`src/rtl/morse_tx_sequencer.sv`:
```
// Morse letter sequencer: queues letters A-H and plays them as timed marks and gaps
// on a single light output, timed in prescaled ticks.
module morse_tx_sequencer #(
  parameter int unsigned TICK_CYCLES = 25000000,
  parameter int unsigned LETTER_GAP  = 3,
  parameter int unsigned FIFO_DEPTH  = 4
) (
  input  logic                         clk,
  input  logic                         reset_n,
  input  logic                         ld_ltr,
  input  logic [2:0]                   in_ltr,
  output logic                         light_on,
  output logic                         busy,
  output logic                         ltr_done,
  output logic                         fifo_full,
  output logic [$clog2(FIFO_DEPTH):0]  fifo_count,
  output logic                         overflow,
  output logic [2:0]                   curr_state
);

  localparam int unsigned PW = $clog2(FIFO_DEPTH);
  localparam int unsigned CW = PW + 1;
  localparam int unsigned TW = $clog2(TICK_CYCLES);

  typedef enum logic [2:0] {
    S_IDLE  = 3'd0,
    S_LOAD  = 3'd1,
    S_MARK  = 3'd2,
    S_SPACE = 3'd3,
    S_LGAP  = 3'd4
  } state_e;

  state_e          state_q, state_d;
  logic [TW-1:0]   tick_q, tick_d;
  logic [2:0]      dur_q, dur_d;
  logic [2:0]      sym_q, sym_d;
  logic [3:0]      pat_q, pat_d;
  logic [2:0]      ltr_q;
  logic [2:0]      mem_q [FIFO_DEPTH];
  logic [PW-1:0]   wr_ptr_q, rd_ptr_q;
  logic [CW-1:0]   count_q, count_d;
  logic            light_q, busy_q, done_q, full_q, ovf_q;

  logic            tick_c, expire_c, pop_c, push_c, drop_c, full_c;
  logic [6:0]      lut_c;

  // Code table: {length, pattern}; bit0 is the first symbol, 1 = dash.
  function automatic logic [6:0] code_lut(input logic [2:0] l);
    case (l)
      3'd0:    code_lut = {3'd2, 4'b0010};
      3'd1:    code_lut = {3'd4, 4'b0001};
      3'd2:    code_lut = {3'd4, 4'b0101};
      3'd3:    code_lut = {3'd3, 4'b0001};
      3'd4:    code_lut = {3'd1, 4'b0000};
      3'd5:    code_lut = {3'd4, 4'b0100};
      3'd6:    code_lut = {3'd3, 4'b0011};
      default: code_lut = {3'd4, 4'b0000};
    endcase
  endfunction

  assign tick_c   = (tick_q == TW'(TICK_CYCLES - 1));
  assign expire_c = tick_c && (dur_q == 3'd1);
  assign full_c   = (count_q == CW'(FIFO_DEPTH));
  assign pop_c    = (state_d == S_LOAD) && (state_q != S_LOAD);
  assign push_c   = ld_ltr && (!full_c || pop_c);
  assign drop_c   = ld_ltr && full_c && !pop_c;

  always_comb begin
    count_d = count_q;
    if (push_c && !pop_c)      count_d = count_q + CW'(1);
    else if (pop_c && !push_c) count_d = count_q - CW'(1);
  end

  // Next-state, tick and symbol bookkeeping
  always_comb begin
    state_d = state_q;
    tick_d  = tick_q;
    dur_d   = dur_q;
    sym_d   = sym_q;
    pat_d   = pat_q;
    lut_c   = code_lut(ltr_q);
    case (state_q)
      S_IDLE: begin
        tick_d = '0;
        if (count_q != '0) state_d = S_LOAD;
      end
      S_LOAD: begin
        tick_d  = '0;
        sym_d   = lut_c[6:4];
        pat_d   = lut_c[3:0];
        dur_d   = lut_c[0] ? 3'd3 : 3'd1;
        state_d = S_MARK;
      end
      S_MARK, S_SPACE, S_LGAP: begin
        if (expire_c) begin
          tick_d = '0;
          case (state_q)
            S_MARK: begin
              if (sym_q > 3'd1) begin
                state_d = S_SPACE;
                dur_d   = 3'd1;
              end else begin
                state_d = S_LGAP;
                dur_d   = 3'(LETTER_GAP);
              end
            end
            S_SPACE: begin
              pat_d   = pat_q >> 1;
              sym_d   = sym_q - 3'd1;
              dur_d   = pat_q[1] ? 3'd3 : 3'd1;
              state_d = S_MARK;
            end
            default: state_d = (count_q != '0) ? S_LOAD : S_IDLE;
          endcase
        end else if (tick_c) begin
          tick_d = '0;
          dur_d  = dur_q - 3'd1;
        end else begin
          tick_d = tick_q + TW'(1);
        end
      end
      default: begin
        state_d = S_IDLE;
        tick_d  = '0;
      end
    endcase
  end

  always_ff @(posedge clk or negedge reset_n) begin
    if (!reset_n) begin
      state_q  <= S_IDLE;
      tick_q   <= '0;
      dur_q    <= '0;
      sym_q    <= '0;
      pat_q    <= '0;
      ltr_q    <= '0;
      wr_ptr_q <= '0;
      rd_ptr_q <= '0;
      count_q  <= '0;
      light_q  <= 1'b0;
      busy_q   <= 1'b0;
      done_q   <= 1'b0;
      full_q   <= 1'b0;
      ovf_q    <= 1'b0;
    end else begin
      state_q  <= state_d;
      tick_q   <= tick_d;
      dur_q    <= dur_d;
      sym_q    <= sym_d;
      pat_q    <= pat_d;
      if (pop_c)  ltr_q    <= mem_q[rd_ptr_q];
      if (pop_c)  rd_ptr_q <= rd_ptr_q + PW'(1);
      if (push_c) wr_ptr_q <= wr_ptr_q + PW'(1);
      count_q  <= count_d;
      light_q  <= (state_d == S_MARK);
      busy_q   <= (state_d != S_IDLE);
      // Pulse lands on the final LGAP cycle: predicted one cycle ahead
      done_q   <= (state_d == S_LGAP) && (tick_d == TW'(TICK_CYCLES - 1)) && (dur_d == 3'd1);
      full_q   <= (count_d == CW'(FIFO_DEPTH));
      ovf_q    <= drop_c;
    end
  end

  always_ff @(posedge clk) begin
    if (push_c) mem_q[wr_ptr_q] <= in_ltr;
  end

  assign light_on   = light_q;
  assign busy       = busy_q;
  assign ltr_done   = done_q;
  assign fifo_full  = full_q;
  assign fifo_count = count_q;
  assign overflow   = ovf_q;
  assign curr_state = state_q;

endmodule

```
`config.mk`:
```
export PLATFORM = ihp-sg13g2
export DESIGN_NAME = morse_tx_sequencer
export DESIGN_NICKNAME = d
export VERILOG_FILES = /design/src/rtl/morse_tx_sequencer.sv
export SDC_FILE = /design/constraint.sdc
export NUM_CORES = 1
export LEC_CHECK = 0
export BUFFER_PORTS_ARGS = -buffer_cell sg13g2_buf_2
export CORE_AREA = 18 18 134 114
export CTS_BUF_LIST = sg13g2_buf_8
export DETAILED_ROUTE_END_ITERATION = 10
export DIE_AREA = 0 0 152 132
export PLACE_DENSITY = 0.79
export SLEW_MARGIN = 25
export SYNTH_ARGS = -nofsm -noshare
export SYNTH_HDL_FRONTEND = slang
export SYNTH_SLANG_ARGS = --single-unit
```
`constraint.sdc`:
```
create_clock -name clk -period 1.6 [get_ports clk]
set_input_delay 0.08 -clock clk [delete_from_list [all_inputs] [get_ports clk]]
set_output_delay 0.08 -clock clk [all_outputs]
set_load 0.02 [all_outputs]
```
==> results of run 1 <==
path summary, 6_finish.rpt:
path / startpoint / end / cells past startpoint
worst min register to register: tick_q[0]$_DFF_PN0_ / tick_q[0]$_DFF_PN0_ / 1
worst min-delay path: reset_n / fifo_count[2]$_DFF_PN0_ / 1
worst max register to register: tick_q[20]$_DFF_PN0_ / fifo_count[2]$_DFF_PN0_ / 7
min in group clk: in_ltr[0] / mem_q[2][0]$_DFFE_PP_ / 2
worst max-delay path: tick_q[20]$_DFF_PN0_ / fifo_count[2]$_DFF_PN0_ / 7
max in group asynchronous: reset_n / tick_q[9]$_DFF_PN0_ / 3
cell type report:
cell class / count / share of cell area [%]
sequential: 63 / 45.1
clock buffer: 17 / 5.85
timing repair buffer: 49 / 6.01
clock inverter: 15 / 1.19
multi-input combinational: 241 / 39.2
inverter: 17 / 1.35
tie: 12 / 1.27
sequential cells by signal, indices dropped and copies added (netlist names):
name / cells
rd_ptr_q: 2
mem_q: 12
busy: 1
wr_ptr_q: 2
fifo_count: 3
light_on: 1
ltr_done: 1
tick_q: 25
sym_q: 3
pat_q: 2
ltr_q: 3
overflow: 1
dur_q: 3
curr_state: 3
fifo_full: 1
cells by family after synthesis:
| kind of cell | synth area share (%) |
|---|---|
| DFF | 52.1 |
| other | 0.123 |
| buffers and inverters | 2.82 |
| and+or+nand+nor | 23.6 |
| muxes | 8.97 |
| AOI/OAI and AO/OA | 5.51 |
| xor gates and xnor gates | 6.86 |
report_power, final:
group          total [W]  switching [W]  internal [W]
Clock            0.00127       0.000466      0.000799
Combinational   0.000912       0.000421      0.000491
Sequential       0.00298       0.000252       0.00273
metal layers:
layer / global-route usage, % / vias up
Metal4: 0 / 0
Metal1: - / 1345
Metal5: 0 / -
Metal3: 10.5 / 22
Metal2: 16.4 / 1101
per-stage QoR:
step           total power [W]  area, µm²  setup WS, ns  hold slack [ns]
2_1_floorplan          0.00362       6010      0.000617            0.177
3_3_place_gp           0.00386       6320        0.0629            0.278
3_5_place_dp           0.00390       6320        0.0169            0.286
4_1_cts                0.00517       6800        0.0150           0.0466
5_1_grt                0.00540       6850     -0.000873           0.0405
6_report               0.00516       6850        0.0941           0.0612
worst max-delay path: stages, from the launching register on:
cell and delay (ns):
dfrbpq_1 0.20, nand3_1 0.13, or4_1 0.27, nor4_2 0.19, buf_1 0.18, o21ai_1 0.20
and3_1 0.14, nor3_1 0.07
Yosys cell counts (all sizes together):
cell type	count	area, µm²
nand3b	3	38.1
a21oi	13	118
buf	8	74.4
and2	9	81.6
xor2	10	145
tiehi	1	7.26
a22oi	5	54.2
or2	2	18.1
nand2	17	123
nand3	14	127
nor2	48	348
mux4	3	114
a221oi	1	14.5
and3	3	38.1
nor2b	10	90.7
dfrbpq	63	3090
xnor2	18	261
inv	17	92.5
nor3	16	167
nor4	7	98.0
a21o	1	12.7
or4	2	29.0
o21ai	14	127
nand2b	7	63.5
nand4	11	120
or3	1	12.7
mux2	23	417
and4	3	43.5
timing repair:
item                                    4_1_cts  5_1_grt
gates resized for setup                       0        4
endpoints found under the setup margin        0       25
setup buffers                                 0        3
placed cells by master, fill, tap and decap left out, drive strengths merged, types with 11 or more instances in the layout:
cell type | synthesis | routed
buf | 8 | 66
dfrbpq | 63 | 63
nor2 | 48 | 48
inv | 17 | 32
mux2 | 23 | 23
xnor2 | 18 | 18
nand2 | 17 | 17
nor3 | 16 | 16
nand3 | 14 | 14
o21ai | 14 | 14
a21oi | 13 | 13
tiehi | 1 | 12
nand4 | 11 | 11
==> flow_metrics.py, run 1 <==
metrics = {
    "cts": {
        "htree_num_levels": 4,
        "cts_max_path_buffers": 2,
        "insertion_delay_ns": 0.22,
        "cts_root_buffer": "buf_8",
        "clock-sinks": 63,
        "cts_tree": "built",
        "postCtsHoldBufs": 0,
        "clkSlewWorstSetupHoldPaths_ns": 0.03,
        "cts_buffers": 17,
    },
    "timing": {
        "drv_fanout": 1,
        "period_needed_ns": 1.51,
        "setup-violations-final": 0,
        "finalHoldViolCount": 0,
        "tns_ns": 0,
        "worst_pin_slew_ns": 0.309,
        "fmax_mhz": 664,
        "slew-limit-headroom_pct": 87.7,
        "slew_viol_final": 0,
        "period_share_pct": 94.1,
        "fin_skew_ns": 0.00580,
    },
    "drt": {
        "drc": 0,
        "vias": 2468,
        "route.metal4.wl_um": 81,
        "route.metal3.wl_mm": 4.07,
        "wl_mm": 9.17,
        "wl_per_cell_um": 22.2,
        "first_iter_violations": 144,
        "via_per_inst": 5.96,
        "drt-metal2-wl_mm": 5.02,
        "drtAntennaViolNets": 0,
        "first_pass_iters": 4,
        "routed.top_layer": "Metal4",
    },
    "layout": {
        "fillerInstances": 531,
        "antennaDiodeCount": 0,
        "drive_gt1_share_pct": 12.1,
        "area_delta_synth_final_pct": 15.7,
        "ff_latch_area_um2": 3090,
        "final_util_pct": 62.7,
        "fin_cells": 414,
        "finalNetCount": 407,
        "multi_input_area_um2": 2690,
    },
    "floorplanning": {
        "dieArea_um2": 20100,
        "die_w_um": 152,
        "coreArea_um2": 10900,
        "io_pins": 17,
        "die_h_um": 132,
        "row_count": 25,
        "initial_core_util_pct": 54.2,
        "nWellTaps": 0,
    },
    "yosys": {
        "mappedNetlistArea_um2": 5920,
        "ys_types": 31,
        "synth-seq-cells": 63,
        "ys.warnings.count": 1,
        "netlist_instances": 330,
        "yosysSeqAreaShare_pct": 52.1,
        "avgSynthCellArea_um2": 18.0,
    },
    "place": {
        "place_inst": 379,
        "dp_hpwl_mm": 6.85,
        "gp_congestion": 0.460,
        "port_buffers": 16,
    },
    "pwr": {
        "leakage_nw": 297,
        "power_density_nw_per_um2": 753,
        "ir_worst_vdd_mv": 6.42,
    },
    "global_routing": {
        "gr-total-overflow": 0,
        "grt_max_degree": 17,
        "antenna_found_initial": 0,
        "grt_usage_pct": 6.54,
        "grt_pass1_vias": 2566,
        "grt_first_pass_wirelength_mm": 15.1,
    },
    "outcome": {
        "status": "finished with violations",
        "failed_checks": "max-fanout violations",
    },
    "job": {
        "maxCapViolations": 0,
    },
    "worst_setup_path": {
        "path_class": "reg2reg",
        "ff2ff_setup_slack_ns": 0.09,
        "worstPathRequired_ns": 1.70,
        "arrival_ns": 1.60,
        "path_max_fanout": 6,
        "crit_path_end_kind": "flop",
        "critPathLaunchType": "flop",
    },
    "worst_hold_path": {
        "hp-class": "in2async",
    },
}
Note: power is estimated with default switching activity, not from simulation.
==> run 2: changes to the inputs <==
Settings changed: REMOVE_ABC_BUFFERS set to 1.
==> run 2 against run 1 <==
Compared with the run above:
- sequential share of layout area is 0.16 points higher
- count of clock-buffer cells in the layout is the same
- routed wire length rose by 2.5%
- utilization shrank 0.33 points
- the run still ends with max-fanout violations unresolved
==> flow_metrics.py, run 2 (same netlist as run 1, synthesis figures left out) <==
metrics = {
    "outcome": {
        "status": "finished with violations",
        "failed_checks": "max-fanout violations",
    },
    "floorplanning": {
        "die_w_um": 152,
        "nWellTaps": 0,
        "die_h_um": 132,
        "initial_core_util_pct": 54.2,
        "coreArea_um2": 10900,
        "row_count": 25,
        "dieArea_um2": 20100,
        "io_pins": 17,
    },
    "timing": {
        "hold_slack_ns": 0.0777,
        "drv_fanout": 1,
        "period_share_pct": 95.6,
        "worst_pin_slew_ns": 0.317,
        "fmax_mhz": 654,
        "period_needed_ns": 1.53,
        "fin_ws_ns": 0.0700,
        "slew_viol_final": 0,
        "finalHoldViolCount": 0,
        "slew-limit-headroom_pct": 87.3,
        "fin_skew_ns": 0.00330,
        "setup-violations-final": 0,
        "tns_ns": 0,
    },
    "cts": {
        "clkSlewWorstSetupHoldPaths_ns": 0.03,
        "htree_num_levels": 4,
        "cts_max_path_buffers": 2,
        "postCtsHoldBufs": 0,
        "clock-sinks": 63,
        "cts_root_buffer": "buf_8",
        "cts_buffers": 17,
        "cts_tree": "built",
        "insertion_delay_ns": 0.22,
    },
    "pwr": {
        "leakage_nw": 300,
        "power_density_nw_per_um2": 748,
        "ir_worst_vdd_mv": 6.69,
    },
    "worst_setup_path": {
        "critPathLaunchType": "flop",
        "cpMostUsedCell": "nor4_2",
        "path_class": "reg2reg",
        "crit_path_end_kind": "flop",
        "path_buf_inv": 2,
        "cp_top_family": "simple AND/OR/NAND/NOR gates",
        "crit_chain": "nor4_2, nand4_1, nor4_2, buf_2, buf_8, o21ai_1, and3_1, nor3_1",
        "arrival_ns": 1.62,
        "path_max_fanout": 6,
        "worstPathRequired_ns": 1.69,
        "cp_slowest_stage_delay_ns": 0.27,
        "crit_slowest_cell": "nand4_1",
    },
    "layout": {
        "largest_reg_flops": 25,
        "finalNetCount": 411,
        "area_delta_synth_final_pct": 15.1,
        "drive_gt1_share_pct": 12.6,
        "layout_commonest_cell": "dfrbpq_1",
        "reg_top3": "tick_q (25), mem_q (12)",
        "fillerInstances": 521,
        "multi_input_area_um2": 2690,
        "ff_latch_area_um2": 3090,
        "antennaDiodeCount": 0,
        "regMostFlops": "tick_q",
        "final_cell_mix": "62 x dfrbpq_1, 48 x nor2_1, 29 x buf_1",
        "fin_cells": 404,
    },
    "drt": {
        "drtAntennaViolNets": 0,
        "drc": 0,
        "wl_per_cell_um": 23.3,
        "via_per_inst": 6.32,
        "first_pass_iters": 4,
        "wl_mm": 9.40,
        "vias": 2554,
        "first_iter_violations": 240,
    },
    "place": {
        "port_buffers": 16,
        "gp_congestion": 0.456,
        "dp_hpwl_mm": 6.87,
        "dp_slack_ns": 0.000577,
        "place_inst": 382,
    },
    "global_routing": {
        "grt_usage_pct": 6.83,
        "grt_first_pass_wirelength_mm": 15.5,
        "antenna_found_initial": 0,
        "grt_max_degree": 17,
        "gr-total-overflow": 0,
        "grt_pass1_vias": 2628,
    },
    "worst_hold_path": {
        "hp-class": "in2reg",
    },
    "job": {
        "maxCapViolations": 0,
    },
}
-- run 2: cell type report --
type / count / area share [%]
Clock buffer: 17 / 5.88
Inverter: 17 / 1.36
Timing Repair Buffer: 53 / 6.73
Multi-Input combinational cell: 241 / 39.4
Tie cell: 12 / 1.28
Clock inverter: 1 / 0.0798
Sequential cell: 63 / 45.3
-- run 2: stage by stage --
step | area, µm² | power, W | utilization, %
finish | 6820 | 0.00510 | 62.4
global route | 6820 | 0.00534 | 62.4
CTS | 6730 | 0.00511 | 61.6
detailed placement | 6330 | 0.00389 | 57.9
global placement | 6330 | 0.00386 | 57.9
floorplan | 5930 | 0.00361 | -
-- run 2: report_power, final --
part / switching (W) / internal [W]
Sequential: 0.000250 / 0.00273
Clock: 0.000427 / 0.000772
Combinational: 0.000428 / 0.000497
-- run 2: per-layer routing --
layer   up-vias  share of wire, %  wire length (µm)  global-route usage, %
Metal5        -              0.19                18                      0
Metal3       59                43              4000                   10.5
Metal4        2               4.0               375                  0.116
Metal1     1336                 -                 -                      -
Metal2     1157                53              5010                   17.7
-- run 2: path summary, 6_finish.rpt --
check	startpoint	to	slack, ns	cells past startpoint
max reg2reg	tick_q[8]$_DFF_PN0_	fifo_count[2]$_DFF_PN0_	0.07	8
min reg2reg	sym_q[2]$_DFFE_PN0P_	sym_q[2]$_DFFE_PN0P_	0.30	2
max	tick_q[8]$_DFF_PN0_	fifo_count[2]$_DFF_PN0_	0.07	8
min	in_ltr[0]	mem_q[3][0]$_DFFE_PP_	0.08	2
max in group asynchronous	reset_n	tick_q[18]$_DFF_PN0_	0.95	3
min in group asynchronous	reset_n	fifo_count[0]$_DFF_PN0_	0.09	1
-- run 2: what timing repair did --
item | in CTS | in global routing
pin swaps | 0 | 8
gates cloned | 0 | 0
endpoints found under the setup margin | 2 | 27
resized for setup | 1 | 11
setup buffers | 0 | 4
-- run 2: worst register-to-register path, stage by stage, from the launching register on --
cell and delay [ns]:
dfrbpq_1 0.18, nor4_2 0.15, nand4_1 0.27, nor4_2 0.21
buf_2 0.16, buf_8 0.09, o21ai_1 0.13, and3_1 0.13
nor3_1 0.07
==> run 3: changes to the inputs <==
Settings changed: CORE_AREA 18 18 134 114 to 18 18 148 125, DIE_AREA 0 0 152 132 to 0 0 166 143, PLACE_DENSITY 0.79 to unset.
Clock period 1.6 ns to 1.7 ns, I/O delays scaled along.
==> run 3 against run 2 <==
Compared with the run above:
- the flow still finishes with violations (max-fanout violations)
- utilization shrank 13 points
- non-clock buffer count fell by 3
- critical path depth fell by 1
- final area is 0.67% lower
- sequential share of layout area increased by 0.28 points
- hold slack better by 0.0074 ns
- sequential power fell by 5%
- power shrank 6.1%
- clock power decreased by 6%
- clock skew shrank 0.00098 ns
- first-iteration DRC count shrank 39%
- critical path type unchanged
- largest cell class unchanged
- highest routed layer is now Metal4
==> flow_metrics.py, run 3 (same netlist as run 1, synthesis figures left out) <==
metrics = {
    "timing": {
        "drv_fanout": 1,
        "finalHoldViolCount": 0,
        "slew-limit-headroom_pct": 88.2,
        "period_needed_ns": 1.59,
        "fmax_mhz": 631,
        "hold_slack_ns": 0.0850,
        "tns_ns": 0,
        "fin_ws_ns": 0.115,
        "fin_skew_ns": 0.00232,
        "slew_viol_final": 0,
        "period_share_pct": 93.3,
        "setup-violations-final": 0,
        "worst_pin_slew_ns": 0.296,
    },
    "cts": {
        "htree_num_levels": 4,
        "cts_root_buffer": "buf_8",
        "cts_max_path_buffers": 2,
        "postCtsHoldBufs": 0,
        "clock-sinks": 63,
        "insertion_delay_ns": 0.22,
        "clkSlewWorstSetupHoldPaths_ns": 0.03,
        "cts_tree": "built",
        "cts_buffers": 17,
    },
    "layout": {
        "largest_reg_flops": 25,
        "antennaDiodeCount": 0,
        "drive_gt1_share_pct": 11.5,
        "area_delta_synth_final_pct": 14.3,
        "regMostFlops": "tick_q",
        "final_cell_mix": "63 x dfrbpq_1, 48 x nor2_1, 27 x buf_1",
        "final_util_pct": 49.4,
        "finalNetCount": 408,
        "layout_commonest_cell": "dfrbpq_1",
        "reg_top3": "tick_q (25), mem_q (12)",
    },
    "worst_setup_path": {
        "path_max_fanout": 6,
        "path_buf_inv": 1,
        "cp_top_family": "simple AND/OR/NAND/NOR gates",
        "path_class": "reg2reg",
        "critPathLaunchType": "flop",
        "arrival_ns": 1.68,
        "cp_slowest_stage_delay_ns": 0.28,
        "crit_slowest_cell": "a21oi_1",
        "ff2ff_setup_slack_ns": 0.11,
        "crit_path_end_kind": "flop",
        "crit_chain": "and4_1, nand3_1, buf_4, or4_1, a21oi_1, nand2_1, xnor2_1",
        "worstPathRequired_ns": 1.80,
    },
    "floorplanning": {
        "nWellTaps": 0,
        "die_h_um": 143,
        "dieArea_um2": 23700,
        "io_pins": 17,
        "die_w_um": 166,
        "initial_core_util_pct": 43.2,
        "coreArea_um2": 13700,
        "row_count": 28,
    },
    "worst_hold_path": {
        "hp-class": "in2async",
    },
    "place": {
        "port_buffers": 16,
        "gp_congestion": 0.449,
        "dp_hpwl_mm": 6.95,
        "dp_slack_ns": -0.00600,
    },
    "outcome": {
        "status": "finished with violations",
        "failed_checks": "max-fanout violations",
    },
    "job": {
        "maxCapViolations": 0,
    },
    "drt": {
        "vias": 2463,
        "drtAntennaViolNets": 0,
        "wl_mm": 9.31,
        "first_iter_violations": 147,
        "drc": 0,
        "via_per_inst": 6.14,
        "wl_per_cell_um": 23.2,
        "first_pass_iters": 4,
    },
    "global_routing": {
        "grt_max_degree": 17,
        "antenna_found_initial": 0,
        "grt_pass1_vias": 2583,
        "gr-total-overflow": 0,
        "grt_first_pass_wirelength_mm": 15.4,
        "grt_usage_pct": 5.78,
    },
    "pwr": {
        "power_density_nw_per_um2": 708,
        "leakage_nw": 472,
        "ir_worst_vdd_mv": 6.24,
    },
}
[run 3: final timing paths]
kind                                           start                      end  cells past startpoint
worst min-delay path                         reset_n      tick_q[9]$_DFF_PN0_                      1
max in group asynchronous                    reset_n  rd_ptr_q[1]$_DFFE_PN0P_                      3
worst max-delay path             tick_q[2]$_DFF_PN0_  rd_ptr_q[1]$_DFFE_PN0P_                      7
worst min register to register  sym_q[2]$_DFFE_PN0P_     sym_q[2]$_DFFE_PN0P_                      2
min in group clk                           in_ltr[2]    mem_q[3][2]$_DFFE_PP_                      2
worst max register to register   tick_q[2]$_DFF_PN0_  rd_ptr_q[1]$_DFFE_PN0P_                      7
[run 3: cell type report]
cell class	instances	area [µm²]
clock buffer	17	401
inverter	17	92.5
fill	772	6940
clock inverter	1	5.44
multi-input combinational	241	2670
tie	12	87.1
sequential	63	3090
timing repair buffer	50	432
[run 3: what timing repair did]
action / 4_1_cts / 5_1_grt
resized for setup: 0 / 2
endpoints found under the setup margin: 3 / 27
pin swaps: 1 / 4
cloned: 0 / 0
setup buffers: 1 / 4
[run 3: routing by layer]
| layer | vias up | global-route usage, % | wire length (µm) |
|---|---|---|---|
| Metal1 | 1330 | - | - |
| Metal2 | 1093 | 14.1 | 4810 |
| Metal3 | 40 | 9.64 | 4350 |
| Metal4 | 0 | 0 | 144 |
| Metal5 | - | 0 | 0 |
[run 3: through the flow]
step                      instances  total power [W]  area, µm²
after floorplan                 333          0.00340       5930
after global placement          378          0.00363       6290
after detailed placement        378          0.00366       6290
after CTS                       397          0.00480       6710
after global routing            401          0.00503       6770
final                           401          0.00479       6770
[run 3: where the power goes]
group | switching [W] | internal [W]
Clock | 0.000399 | 0.000726
Combinational | 0.000371 | 0.000471
Sequential | 0.000259 | 0.00257
